[config.mk]
export PLATFORM = asap7
export DESIGN_NAME = input_logic
export DESIGN_NICKNAME = d
export VERILOG_FILES = /design/src/rtl/input_pkg.sv /design/src/rtl/key_debounce.sv /design/src/rtl/input_logic.sv
export SDC_FILE = /design/constraint.sdc
export NUM_CORES = 1
export LEC_CHECK = 0
export BUFFER_PORTS_ARGS = -buffer_cell BUFx3_ASAP7_75t_R
export CORE_ASPECT_RATIO = 2
export CORE_MARGIN = 2
export CORE_UTILIZATION = 59
export CORNER = TC
export DETAILED_ROUTE_END_ITERATION = 8
export GPL_TIMING_DRIVEN = 0
export PLACE_DENSITY = 0.82
export SLEW_MARGIN = 20
export SYNTH_ARGS = -nofsm -noshare
export SYNTH_HDL_FRONTEND = slang
export SYNTH_SLANG_ARGS = --single-unit
[constraint.sdc]
# times in ps, capacitances in fF
create_clock -name CLK -period 280 [get_ports CLK]
set_input_delay 56 -clock CLK [delete_from_list [all_inputs] [get_ports CLK]]
set_output_delay 56 -clock CLK [all_outputs]
set_load 3 [all_outputs]
[src/rtl/input_pkg.sv]
// Shared constants and FSM state type for the front-panel input path.
// Imported by the top-level input_logic module.
package input_pkg;

  localparam int DATA_W = 10;

  typedef enum logic [1:0] {
    IDLE,
    HOLD,
    WAIT_REL
  } in_state_t;

endpackage

[src/rtl/key_debounce.sv]
// Synchronizes and debounces one active-low pushbutton.
// Outputs the stable level and a one-cycle pulse on each press.
module key_debounce #(
  parameter int SYNC_STAGES  = 2,
  parameter int DEBOUNCE_CYC = 50000
) (
  input  logic CLK,
  input  logic RESETb,
  input  logic raw_b,
  output logic stable_b,
  output logic fall_pulse
);

  localparam int CW =
    (DEBOUNCE_CYC > 1) ? $clog2(DEBOUNCE_CYC) : 1;
  localparam logic [CW-1:0] LAST = CW'(DEBOUNCE_CYC - 1);

  logic [SYNC_STAGES-1:0] sync;
  logic [CW-1:0]          cnt;
  logic                   stable_d;
  logic                   synced;

  assign synced = sync[SYNC_STAGES-1];

  always_ff @(posedge CLK or negedge RESETb) begin
    if (!RESETb) begin
      sync       <= '1;
      cnt        <= '0;
      stable_b   <= 1'b1;
      stable_d   <= 1'b1;
      fall_pulse <= 1'b0;
    end else begin
      sync       <= {sync[SYNC_STAGES-2:0], raw_b};
      stable_d   <= stable_b;
      fall_pulse <= stable_d & ~stable_b;
      if (synced == stable_b) begin
        cnt <= '0;
      end else if (cnt == LAST) begin
        stable_b <= ~stable_b;
        cnt      <= '0;
      end else begin
        cnt <= cnt + 1'b1;
      end
    end
  end

endmodule

[src/rtl/input_logic.sv]
// Front-panel input: debounced ENTER captures the switch word,
// offered to the controller through a valid/ack handshake.
module input_logic #(
  parameter int DATA_W       = input_pkg::DATA_W,
  parameter int SYNC_STAGES  = 2,
  parameter int DEBOUNCE_CYC = 50000
) (
  input  logic              CLK,
  input  logic              RESETb,
  input  logic [DATA_W-1:0] SW,
  input  logic              KEY_ENTERb,
  input  logic              KEY_PEEKb,
  input  logic              DIN_ACK,
  output logic [DATA_W-1:0] DIN,
  output logic              DIN_VALID,
  output logic              PEEKb,
  output logic              OVR
);

  import input_pkg::*;

  logic [SYNC_STAGES-1:0][DATA_W-1:0] sw_sync;
  logic      enter_stable;
  logic      press_evt;
  logic      peek_stable;
  logic      unused_peek_fall;
  in_state_t state;

  key_debounce #(
    .SYNC_STAGES (SYNC_STAGES),
    .DEBOUNCE_CYC(DEBOUNCE_CYC)
  ) u_enter (
    .CLK       (CLK),
    .RESETb    (RESETb),
    .raw_b     (KEY_ENTERb),
    .stable_b  (enter_stable),
    .fall_pulse(press_evt)
  );

  key_debounce #(
    .SYNC_STAGES (SYNC_STAGES),
    .DEBOUNCE_CYC(DEBOUNCE_CYC)
  ) u_peek (
    .CLK       (CLK),
    .RESETb    (RESETb),
    .raw_b     (KEY_PEEKb),
    .stable_b  (peek_stable),
    .fall_pulse(unused_peek_fall)
  );

  always_ff @(posedge CLK or negedge RESETb) begin
    if (!RESETb) begin
      sw_sync <= '1;
    end else begin
      sw_sync <= {sw_sync[SYNC_STAGES-2:0], SW};
    end
  end

  // Presses arriving outside IDLE are dropped and flagged on OVR.
  always_ff @(posedge CLK or negedge RESETb) begin
    if (!RESETb) begin
      state     <= IDLE;
      DIN       <= '0;
      DIN_VALID <= 1'b0;
      PEEKb     <= 1'b1;
      OVR       <= 1'b0;
    end else begin
      PEEKb <= peek_stable;
      OVR   <= 1'b0;
      unique case (state)
        IDLE: begin
          if (press_evt) begin
            DIN       <= sw_sync[SYNC_STAGES-1];
            DIN_VALID <= 1'b1;
            state     <= HOLD;
          end
        end
        HOLD: begin
          if (press_evt) OVR <= 1'b1;
          if (DIN_ACK) begin
            DIN_VALID <= 1'b0;
            state     <= WAIT_REL;
          end
        end
        WAIT_REL: begin
          if (press_evt) OVR <= 1'b1;
          if (enter_stable) state <= IDLE;
        end
        default: state <= IDLE;
      endcase
    end
  end

endmodule

==> results.yml, run 1 <==
run_status:
  status: "completed"
detailed_routing:
  postRouteWirelength_microns: 767
  route.layer.m2.wl_microns: 215
  detail_route.drc_violations: 0
  detailroute.wirelength.m3_microns: 469
  final_antenna_net_count: 0
  avgRoutedWirePerCell_microns: 1.546
  detail_route.iter0.violations: 57
  drt-vias-per-instance: 5.766
  vias: 2860
  drt_pass1_iterations: 3
  m4_length_microns: 60
setup_path:
  worst_r2r_endpoint: "u_enter.cnt[14]"
  cp_max_fo: 6
  critical_path.endpoint_type: "flip-flop"
  critPathRequiredTime_ps: 338
  logic_depth_of_the_worst_register_to_register_path: 4
  critical_path.startpoint_type: "flip-flop"
  worstReg2RegStart: "u_enter.cnt[1]"
  critPathSlowestCell: "DFFASRHQNx1_ASAP7_75t_R"
  timing.setup.critical_path_class: "flip-flop to flip-flop"
  cp_slowest_stage_delay_ps: 78
  setup_slack_on_the_worst_flop_to_flop_path_ps: 5
  path_cells: "OR4x2 > OR5x1 > OA21x2 > OA211x2"
  timing.critical_path.arrival_ps: 333
timing:
  grt_setup_unrepaired: "false"
  tightest_slew_ps: 67.86
  aggregate_negative_setup_slack_ps: 0
  period_utilization_post_route: 0.9817
  setup_viol: 0
  timing.final.crit_period_ps: 274.9
  max-slew-margin-rel: 0.7879
  finalMaxSlewViolations: 0
  max_clock_freq_ghz: 3.638
  final_hold_viol_count: 0
  final.setup_skew_ps: 4.136
clocking:
  clock-root-buffer: "BUFx4_ASAP7_75t_R"
  cts.sinks: 75
  post_cts_resize_count: 0
  cts_buffer_depth: 2
  cts_made_buffers: 9
  tritoncts: "built"
  worst_skew_pair.late_latency_ps: 64
  htree_num_levels: 3
  clk_pin_slew_worst_paths_ps: 25
global_route:
  global_route.overflow_total: 0
  grtUsagem2: 0.09573
  grt.m4_usage: 0.02484
  first_global_vias: 2823
  most_heavily_used_metal_layer_in_global_routing: "M3"
  grt_first_pass_wirelength_microns: 1262
  grt.m3_usage: 0.1416
  grt_start_max_net_pins: 76
  track_usage: 0.05893
pwr:
  irDropWorstVdd_mv: 2.236
  report.power.total_w: 0.0004428
  total_leakage_power_nw: 38.71
  power.density_cell_area_nw_per_um2: 7680
floorplanning:
  initial_utilization: 0.6097
  die_height_microns: 16.43
  fp-row-count: 45
  die-width_microns: 10.22
  design.portCount: 28
  floorplan.die_area_sq_um: 167.9
  fp.coreArea_sq_um: 74.80
logic_synthesis:
  post_synth_inst_count: 269
  synth_top_area_frac: 0.6234
  seq_area_frac_synth: 0.6234
  synth.avg_cell_area_sq_um: 0.1695
  synth.area.top_cells: "DFFASRHQNx1_ASAP7_75t_R 62%, NAND2x1_ASAP7_75t_R 5.4%, AND3x1_ASAP7_75t_R 4.6%"
  yosysWarningCount: 1
  ys_seq_elements: 75
  synth_area_sq_um: 45.61
  synth_top_cell_by_area: "DFFASRHQNx1_ASAP7_75t_R"
  post_synth_num_cell_types: 25
cells_and_area:
  antenna_cells_inserted: 0
  nNetsFinal: 416
  final_cells: 496
  area_growth_pct: 26.44
  share_of_final_layout_standard_cells_stronger_than_drive_strength_1: 0.2906
placement:
  routabilityCongestion: 0.5368
  port-buffer-count: 27
  final_hpwl_from_detailed_placement_microns: 548.5
  place.detailed.instances: 460
min_path:
  path_type_of_the_worst_min_delay_path: "primary input to async pin"
flow_run:
  max_cap_viol_count: 0
==> Yosys cell counts <==
cell type / number
OA211x2_ASAP7_75t_R: 4
OR2x2_ASAP7_75t_R: 6
INVx1_ASAP7_75t_R: 38
DFFASRHQNx1_ASAP7_75t_R: 75
OR5x1_ASAP7_75t_R: 6
OAI21x1_ASAP7_75t_R: 8
XOR2x2_ASAP7_75t_R: 5
OR3x1_ASAP7_75t_R: 14
NAND2x1_ASAP7_75t_R: 28
XNOR2x2_ASAP7_75t_R: 2
AO21x1_ASAP7_75t_R: 3
NOR3x1_ASAP7_75t_R: 2
OR4x1_ASAP7_75t_R: 9
AO31x2_ASAP7_75t_R: 1
OR4x2_ASAP7_75t_R: 1
BUFx2_ASAP7_75t_R: 6
AOI21x1_ASAP7_75t_R: 3
OA21x2_ASAP7_75t_R: 19
AND2x2_ASAP7_75t_R: 7
TIEHIx1_ASAP7_75t_R: 1
OR5x2_ASAP7_75t_R: 2
NOR2x1_ASAP7_75t_R: 3
AND3x1_ASAP7_75t_R: 24
BUFx3_ASAP7_75t_R: 1
BUFx6f_ASAP7_75t_R: 1
==> through the flow <==
stage | util | cell area, sq um | worst slack, ps | hold slack [ps]
6_report | 0.7710 | 57.66 | 5.127 | 2.890
5_1_grt | 0.7710 | 57.66 | 0.7384 | 0.2565
4_1_cts | 0.7579 | 56.69 | 1.637 | 4.187
3_5_place_dp | 0.7197 | 53.83 | 4.508 | 47.47
3_3_place_gp | 0.7197 | 53.83 | 5.360 | 46.71
2_1_floorplan | - | 48.84 | 18.28 | 29.33
==> power breakdown <==
part | switching (W) | internal (W) | total (W) | leakage (nW)
Clock | 0.000121 | 0.0000743 | 0.000195 | 1.88
Combinational | 0.0000211 | 0.0000163 | 0.0000374 | 25.3
Sequential | 0.00000478 | 0.000205 | 0.000210 | 11.6
==> state kept, by name, summed over array words and instances (netlist names) <==
name                count
u_enter.stable_d        1
u_peek.cnt             16
DIN                    10
u_peek.sync             2
sw_sync                20
u_enter.cnt            16
OVR                     1
u_enter.stable_b        1
state                   2
u_peek.stable_b         1
DIN_VALID               1
u_enter.sync            2
PEEKb                   1
u_enter.fall_pulse      1
==> per-layer routing <==
layer / up-vias / share of wire
M5: 0 / 0.029
M4: 27 / 0.078
M6: 0 / 0
M7: - / 0
M3: 137 / 0.61
M1: 1079 / -
M2: 1617 / 0.28
==> final cells by class <==
class,count,area [sq um]
plain buffers,8,0.6707
clock buffers,10,0.9914
clock inverters,6,0.8165
fillers,376,17.13
inverters,38,1.662
multi-input cells,147,14.80
flip-flops and latches,75,28.43
well taps,90,2.624
tie cells,75,3.281
repair buffers,47,4.389
==> how the worst max path moves through the flow <==
stage | cells after the start | slack (ps) | to | start
3_5_place_dp | 4 | 5 | u_enter.cnt[14] | u_enter.cnt[0]
5_1_grt | 4 | 0.7 | u_enter.cnt[14] | u_enter.cnt[1]
6_report | 4 | 5 | u_enter.cnt[14] | u_enter.cnt[1]
2_1_floorplan | 4 | 18 | u_enter.cnt[14] | u_enter.cnt[0]
3_3_place_gp | 4 | 5 | u_enter.cnt[14] | u_enter.cnt[0]
4_1_cts | 5 | 2 | u_peek.cnt[9] | u_peek.cnt[0]
==> cell usage in the layout (no fill, tap or decap), drive strengths merged, types with 2 or more instances in the layout <==
cell type	Yosys	layout
XNOR2	2	2
OR3	14	14
OR4	10	10
NOR3	2	2
OA21	19	19
AO21	3	3
INV	38	43
OR5	8	8
OAI21	8	8
OR2	6	6
TIEHI	1	75
NOR2	3	3
OA211	4	4
BUF	8	65
XOR2	5	5
AND3	24	24
AND2	7	7
DFFASRHQN	75	75
AOI21	3	3
NAND2	28	28
==> logic make-up (layout without fill, tap and decap cells) <==
logic type | Yosys count | after routing | share of synthesized area
AND/OR/NAND/NOR | 102 | 102 | 0.2081
flip-flops | 75 | 75 | 0.6234
XOR/XNOR | 7 | 7 | 0.02462
other | 1 | 75 | 0.0009591
buffers and inverters | 46 | 109 | 0.05115
AO/OA/AOI/OAI | 38 | 38 | 0.09175
==> worst max-delay path: cells and delay by family, from the launching register on <==
family	cells	cell delay (ps)
flops	1	78
compound gates	2	78
simple gates	2	113
==> timing repair <==
item | CTS | global route
hold buffers | 12 | 1
pin swaps | 0 | 0
setup buffers | 2 | 3
hold endpoints to repair | 12 | 12
endpoints found under the setup margin | 1 | 3
(Power assumes the default switching activity.)
==> run 2: changes to the inputs <==
- CELL_PAD_IN_SITES_DETAIL_PLACEMENT: not set -> 0
- CELL_PAD_IN_SITES_GLOBAL_PLACEMENT: not set -> 2
- CORE_UTILIZATION: 59 -> 43
- PLACE_DENSITY: 0.82 -> 0.9
- clock period: 280 -> 300 ps (I/O delays scaled with it)
==> run 2 against run 1 <==
Compared with the run above: die area up 25%; first-iteration DRC count is 16% higher; clock skew down 0.24 ps; register-to-register slack improved by 11 ps; combinational power decreased by 14%; final area grew 1.1%; global-route usage shrank 1.3 points; clock power up 3%; power shrank 3.0%; maximum frequency fell by 3.0%; routed wire length fell by 2.0%; critical endpoint unchanged; worst setup slack improved by 11 ps.
==> results.yml, run 2 (same netlist as run 1, synthesis figures left out) <==
run_status:
  status: "completed"
floorplanning:
  fp-row-count: 53
  floorplan.die_area_sq_um: 209.4
  design.portCount: 28
  die-width_microns: 11.28
  die_height_microns: 18.56
  initial_utilization: 0.4438
  fp.coreArea_sq_um: 102.8
timing:
  aggregate_negative_setup_slack_ps: 0
  final_hold_viol_count: 0
  max_clock_freq_ghz: 3.529
  grt_setup_unrepaired: "false"
  tightest_slew_ps: 82.98
  max-slew-margin-rel: 0.7407
  period_utilization_post_route: 0.9446
  setup_viol: 0
  finalMaxSlewViolations: 0
  layout_setup_ws_ps: 16.62
  timing.final.crit_period_ps: 283.4
  final.setup_skew_ps: 3.896
cells_and_area:
  nNetsFinal: 411
  largest_register_ff_count: 20
  share_of_final_layout_standard_cells_stronger_than_drive_strength_1: 0.2818
  antenna_cells_inserted: 0
  final_cells: 507
  most-common-layout-cells: "75 x DFFASRHQNx1_ASAP7_75t_R, 75 x TIEHIx1_ASAP7_75t_R, 38 x INVx1_ASAP7_75t_R"
  largest_registers: "sw_sync x20, u_enter.cnt x16, u_peek.cnt x16"
  area_growth_pct: 27.81
  max_flop_register: "sw_sync"
  layout.filler_cells: 555
  utilization: 0.5672
setup_path:
  timing.critical_path.arrival_ps: 342
  setup_slack_on_the_worst_flop_to_flop_path_ps: 17
  critical_path.startpoint_type: "flip-flop"
  cp_max_fo: 6
  logic_depth_of_the_worst_register_to_register_path: 4
  critical_path.endpoint_type: "flip-flop"
  critPathRequiredTime_ps: 359
  timing.setup.critical_path_class: "flip-flop to flip-flop"
placement:
  port-buffer-count: 27
  final_hpwl_from_detailed_placement_microns: 542.7
  routabilityCongestion: 0.5574
  placement.setup.worst_slack_ps: 20.77
  place.detailed.instances: 476
pwr:
  power_switching_share: 0.3328
  switching_power_w: 0.0001430
  cellInternalPower_w: 0.0002866
  total_leakage_power_nw: 38.43
  combPwrFrac: 0.075
  power.density_cell_area_nw_per_um2: 7370
  clock_network_fraction_of_total_power: 0.468
  irDropWorstVdd_mv: 2.364
  seq_power_share: 0.457
  report.power.total_w: 0.0004296
clocking:
  cts.sinks: 75
  cts.hold.buffers_added: 12
  tritoncts: "built"
  cts.repair_timing.setup_buffer_count: 0
  worst_skew_pair.late_latency_ps: 64
  clk_pin_slew_worst_paths_ps: 27
  cts_buffer_depth: 2
  clock-root-buffer: "BUFx4_ASAP7_75t_R"
  cts_made_buffers: 9
  post_cts_resize_count: 0
  htree_num_levels: 3
global_route:
  grt_start_max_net_pins: 76
  track_usage: 0.04559
  grt_first_pass_wirelength_microns: 1232
  first_global_vias: 2645
  global_route.overflow_total: 0
detailed_routing:
  avgRoutedWirePerCell_microns: 1.483
  final_antenna_net_count: 0
  drt-vias-per-instance: 5.535
  drt_pass1_iterations: 4
  postRouteWirelength_microns: 752
  detail_route.drc_violations: 0
  detail_route.iter0.violations: 66
  vias: 2806
flow_run:
  max_cap_viol_count: 0
min_path:
  hold_critical_path_depth: 2
  path_type_of_the_worst_min_delay_path: "primary input to flip-flop"
## run 2: changes by cell type in the layout (fill, tap and decap cells not counted)
cell and delta:
BUFx2_ASAP7_75t_R -1, INVx3_ASAP7_75t_R -1, INVx5_ASAP7_75t_R +1, INVx4_ASAP7_75t_R -1, INVx6_ASAP7_75t_R -1, BUFx10_ASAP7_75t_R +1
CKINVDCx5p33_ASAP7_75t_R +2, BUFx3_ASAP7_75t_R -5
## run 2: worst max-delay path: stages, from the launching register on
cell and delay, ps:
DFFASRHQNx1_ASAP7_75t_R 83, OR4x2_ASAP7_75t_R 57, OR5x1_ASAP7_75t_R 59, OA21x2_ASAP7_75t_R 36, OA211x2_ASAP7_75t_R 41
## run 2: per-stage QoR
step / instance area [sq um] / hold slack, ps
global route: 58.29 / 2.912
detailed placement: 54.30 / 46.91
finish: 58.29 / 8.558
floorplan: 48.84 / 33.33
CTS: 57.58 / 5.620
global placement: 54.30 / 46.82
## run 2: layout make-up
cell class,instances,area [sq um],area share
Sequential cell,75,28.43,0.4877
Tie cell,75,3.281,0.05628
Inverter,38,1.662,0.02851
Clock buffer,10,1.123,0.01926
Clock inverter,6,1.283,0.02201
Buffer,8,0.6707,0.01151
Tap cell,106,3.091,0.05303
Timing Repair Buffer,42,3.951,0.06778
Multi-Input combinational cell,147,14.80,0.2539
## run 2: worst paths after layout
check,from,endpoint
min reg2reg,u_peek.sync[0],u_peek.sync[1]
max,u_enter.cnt[0],u_enter.cnt[14]
min in group asynchronous,RESETb,DIN[5]
max in group asynchronous,RESETb,u_enter.sync[1]
min,SW[0],sw_sync[0]
max reg2reg,u_enter.cnt[0],u_enter.cnt[14]
## run 2: routing by layer
layer,global-route usage,vias up,wire length (microns)
M4,0.01693,31,50
M2,0.08571,1601,246
M1,-,1069,-
M7,0,-,0
M5,0.01790,0,24
M3,0.1004,105,430
M6,0,0,0
## run 2: power groups by stage
stage               Clock, W  Combinational (W)  Sequential [W]
floorplan                  0          0.0000145        0.000202
global placement           0          0.0000260        0.000202
detailed placement         0          0.0000263        0.000202
CTS                 0.000205          0.0000291        0.000196
global route        0.000214          0.0000343        0.000196
finish              0.000201          0.0000321        0.000196
==> run 3: changes to the inputs <==
- CORE_UTILIZATION: 43 -> 44
- CTS_BUF_LIST: not set -> BUFx8_ASAP7_75t_R
- PLACE_DENSITY: 0.9 -> 0.92
==> run 3 against run 2 <==
Compared with the run above: die area down 1.6%; power increased by 11%; sequential share of layout area about the same; first-iteration DRC count is 14% higher; largest cell class unchanged.
==> results.yml, run 3 (same netlist as run 1, synthesis figures left out) <==
timing:
  finalHoldWorstSlack_ps: 3.955
  final.setup_skew_ps: 3.205
  final_hold_viol_count: 0
  tightest_slew_ps: 106.5
  timing.final.crit_period_ps: 280.5
  max-slew-margin-rel: 0.6671
  layout_setup_ws_ps: 19.47
  finalMaxSlewViolations: 0
  aggregate_negative_setup_slack_ps: 0
  setup_viol: 0
  period_utilization_post_route: 0.9351
  grt_setup_unrepaired: "false"
  max_clock_freq_ghz: 3.565
detailed_routing:
  avgRoutedWirePerCell_microns: 1.518
  postRouteWirelength_microns: 756
  detail_route.iter0.violations: 75
  drt-vias-per-instance: 5.548
  drt_pass1_iterations: 2
  vias: 2763
  final_antenna_net_count: 0
  detail_route.drc_violations: 0
clocking:
  clk_pin_slew_worst_paths_ps: 18
  worst_skew_pair.late_latency_ps: 54
  cts.sinks: 75
  cts_made_buffers: 9
  clock-root-buffer: "BUFx8_ASAP7_75t_R"
  htree_num_levels: 3
  tritoncts: "built"
  cts_buffer_depth: 2
global_route:
  first_global_vias: 2616
  grt_first_pass_wirelength_microns: 1265
  track_usage: 0.04746
  grt_start_max_net_pins: 76
  global_route.overflow_total: 0
placement:
  routabilityCongestion: 0.5453
  placement.setup.worst_slack_ps: 23.15
  place.detailed.instances: 474
  port-buffer-count: 27
  final_hpwl_from_detailed_placement_microns: 542.9
cells_and_area:
  max_flop_register: "sw_sync"
  share_of_final_layout_standard_cells_stronger_than_drive_strength_1: 0.2690
  nNetsFinal: 404
  layout.filler_cells: 526
  largest_registers: "sw_sync x20, u_enter.cnt x16, u_peek.cnt x16"
  most-common-layout-cells: "75 x DFFASRHQNx1_ASAP7_75t_R, 75 x TIEHIx1_ASAP7_75t_R, 38 x INVx1_ASAP7_75t_R"
  sequential_cell_area_sq_um: 28.43
  largest_register_ff_count: 20
  area_taken_by_multi_input_logic_gates_sq_um: 14.80
  final_cells: 498
  area_growth_pct: 27.91
  antenna_cells_inserted: 0
setup_path:
  critical_path.startpoint_type: "flip-flop"
  critPathRequiredTime_ps: 348
  critical_path.endpoint_type: "flip-flop"
  timing.critical_path.arrival_ps: 328
  setup_slack_on_the_worst_flop_to_flop_path_ps: 19
  timing.setup.critical_path_class: "flip-flop to flip-flop"
  cp_max_fo: 6
floorplanning:
  design.portCount: 28
  floorplan.die_area_sq_um: 206.0
  die_height_microns: 18.40
  die-width_microns: 11.20
  initial_utilization: 0.4557
  fp.coreArea_sq_um: 100.1
  fp-row-count: 52
pwr:
  switching_power_w: 0.0001535
  power.density_cell_area_nw_per_um2: 8186
  report.power.total_w: 0.0004775
  clock_network_fraction_of_total_power: 0.523
  combPwrFrac: 0.064
  cellInternalPower_w: 0.0003240
  total_leakage_power_nw: 38.95
  seq_power_share: 0.413
  power_switching_share: 0.3215
  irDropWorstVdd_mv: 2.288
flow_run:
  max_cap_viol_count: 0
min_path:
  path_type_of_the_worst_min_delay_path: "primary input to flip-flop"
run_status:
  status: "completed"
-- run 3: changes by cell type in the layout (fill, tap and decap cells not counted) --
cell,previous run,this run
BUFx4_ASAP7_75t_R,9,0
INVx8_ASAP7_75t_R,0,1
BUFx8_ASAP7_75t_R,0,9
INVx5_ASAP7_75t_R,2,1
BUFx2_ASAP7_75t_R,19,12
INVx6_ASAP7_75t_R,0,1
BUFx10_ASAP7_75t_R,1,0
-- run 3: worst paths after layout --
path,start,endpoint,depth (start not counted)
max in group asynchronous,RESETb,u_peek.sync[0],2
min in group asynchronous,RESETb,DIN[9],1
min reg2reg,sw_sync[3],sw_sync[13],1
max,u_enter.cnt[0],u_enter.cnt[14],4
max reg2reg,u_enter.cnt[0],u_enter.cnt[14],4
min,KEY_ENTERb,u_enter.sync[0],1
-- run 3: power by group through the flow --
stage                     logic [W]  clock network (W)  registers, W
after CTS                 0.0000261           0.000254      0.000197
after detailed placement  0.0000261                  0      0.000202
after floorplan           0.0000145                  0      0.000202
after global placement    0.0000259                  0      0.000202
final                     0.0000304           0.000250      0.000197
after global routing      0.0000327           0.000263      0.000198
-- run 3: through the flow --
step,instance area [sq um],utilization
floorplan,48.84,-
global route,58.33,0.5829
global placement,54.24,0.5420
detailed placement,54.24,0.5420
CTS,57.26,0.5721
finish,58.33,0.5829
-- run 3: final cells by class --
class                      instances  area share
tap                              104     0.05199
multi-input combinational        147      0.2537
clock buffer                       9     0.02699
clock inverter                     7     0.02474
tie                               75     0.05624
buffer                             8     0.01150
timing repair buffer              35     0.05899
inverter                          38     0.02849
sequential                        75      0.4874
-- run 3: critical path: stages, from the launching register on --
cell and delay (ps):
DFFASRHQNx1_ASAP7_75t_R 79, OR4x2_ASAP7_75t_R 57, OR5x1_ASAP7_75t_R 59, OA21x2_ASAP7_75t_R 37, OA211x2_ASAP7_75t_R 41
-- run 3: timing repair --
action,4_1_cts,5_1_grt
hold endpoints to repair,0,6
hold buffers,0,6
setup buffers,0,0
resized for setup,0,0
-- run 3: routing by layer --
metal / vias to the layer above / global-route usage / wire length [microns]
M7: - / 0 / 0
M6: 0 / 0 / 0
M5: 0 / 0.01916 / 28
M4: 27 / 0.01633 / 42
M3: 112 / 0.1054 / 425
M2: 1569 / 0.08883 / 259
M1: 1055 / - / -
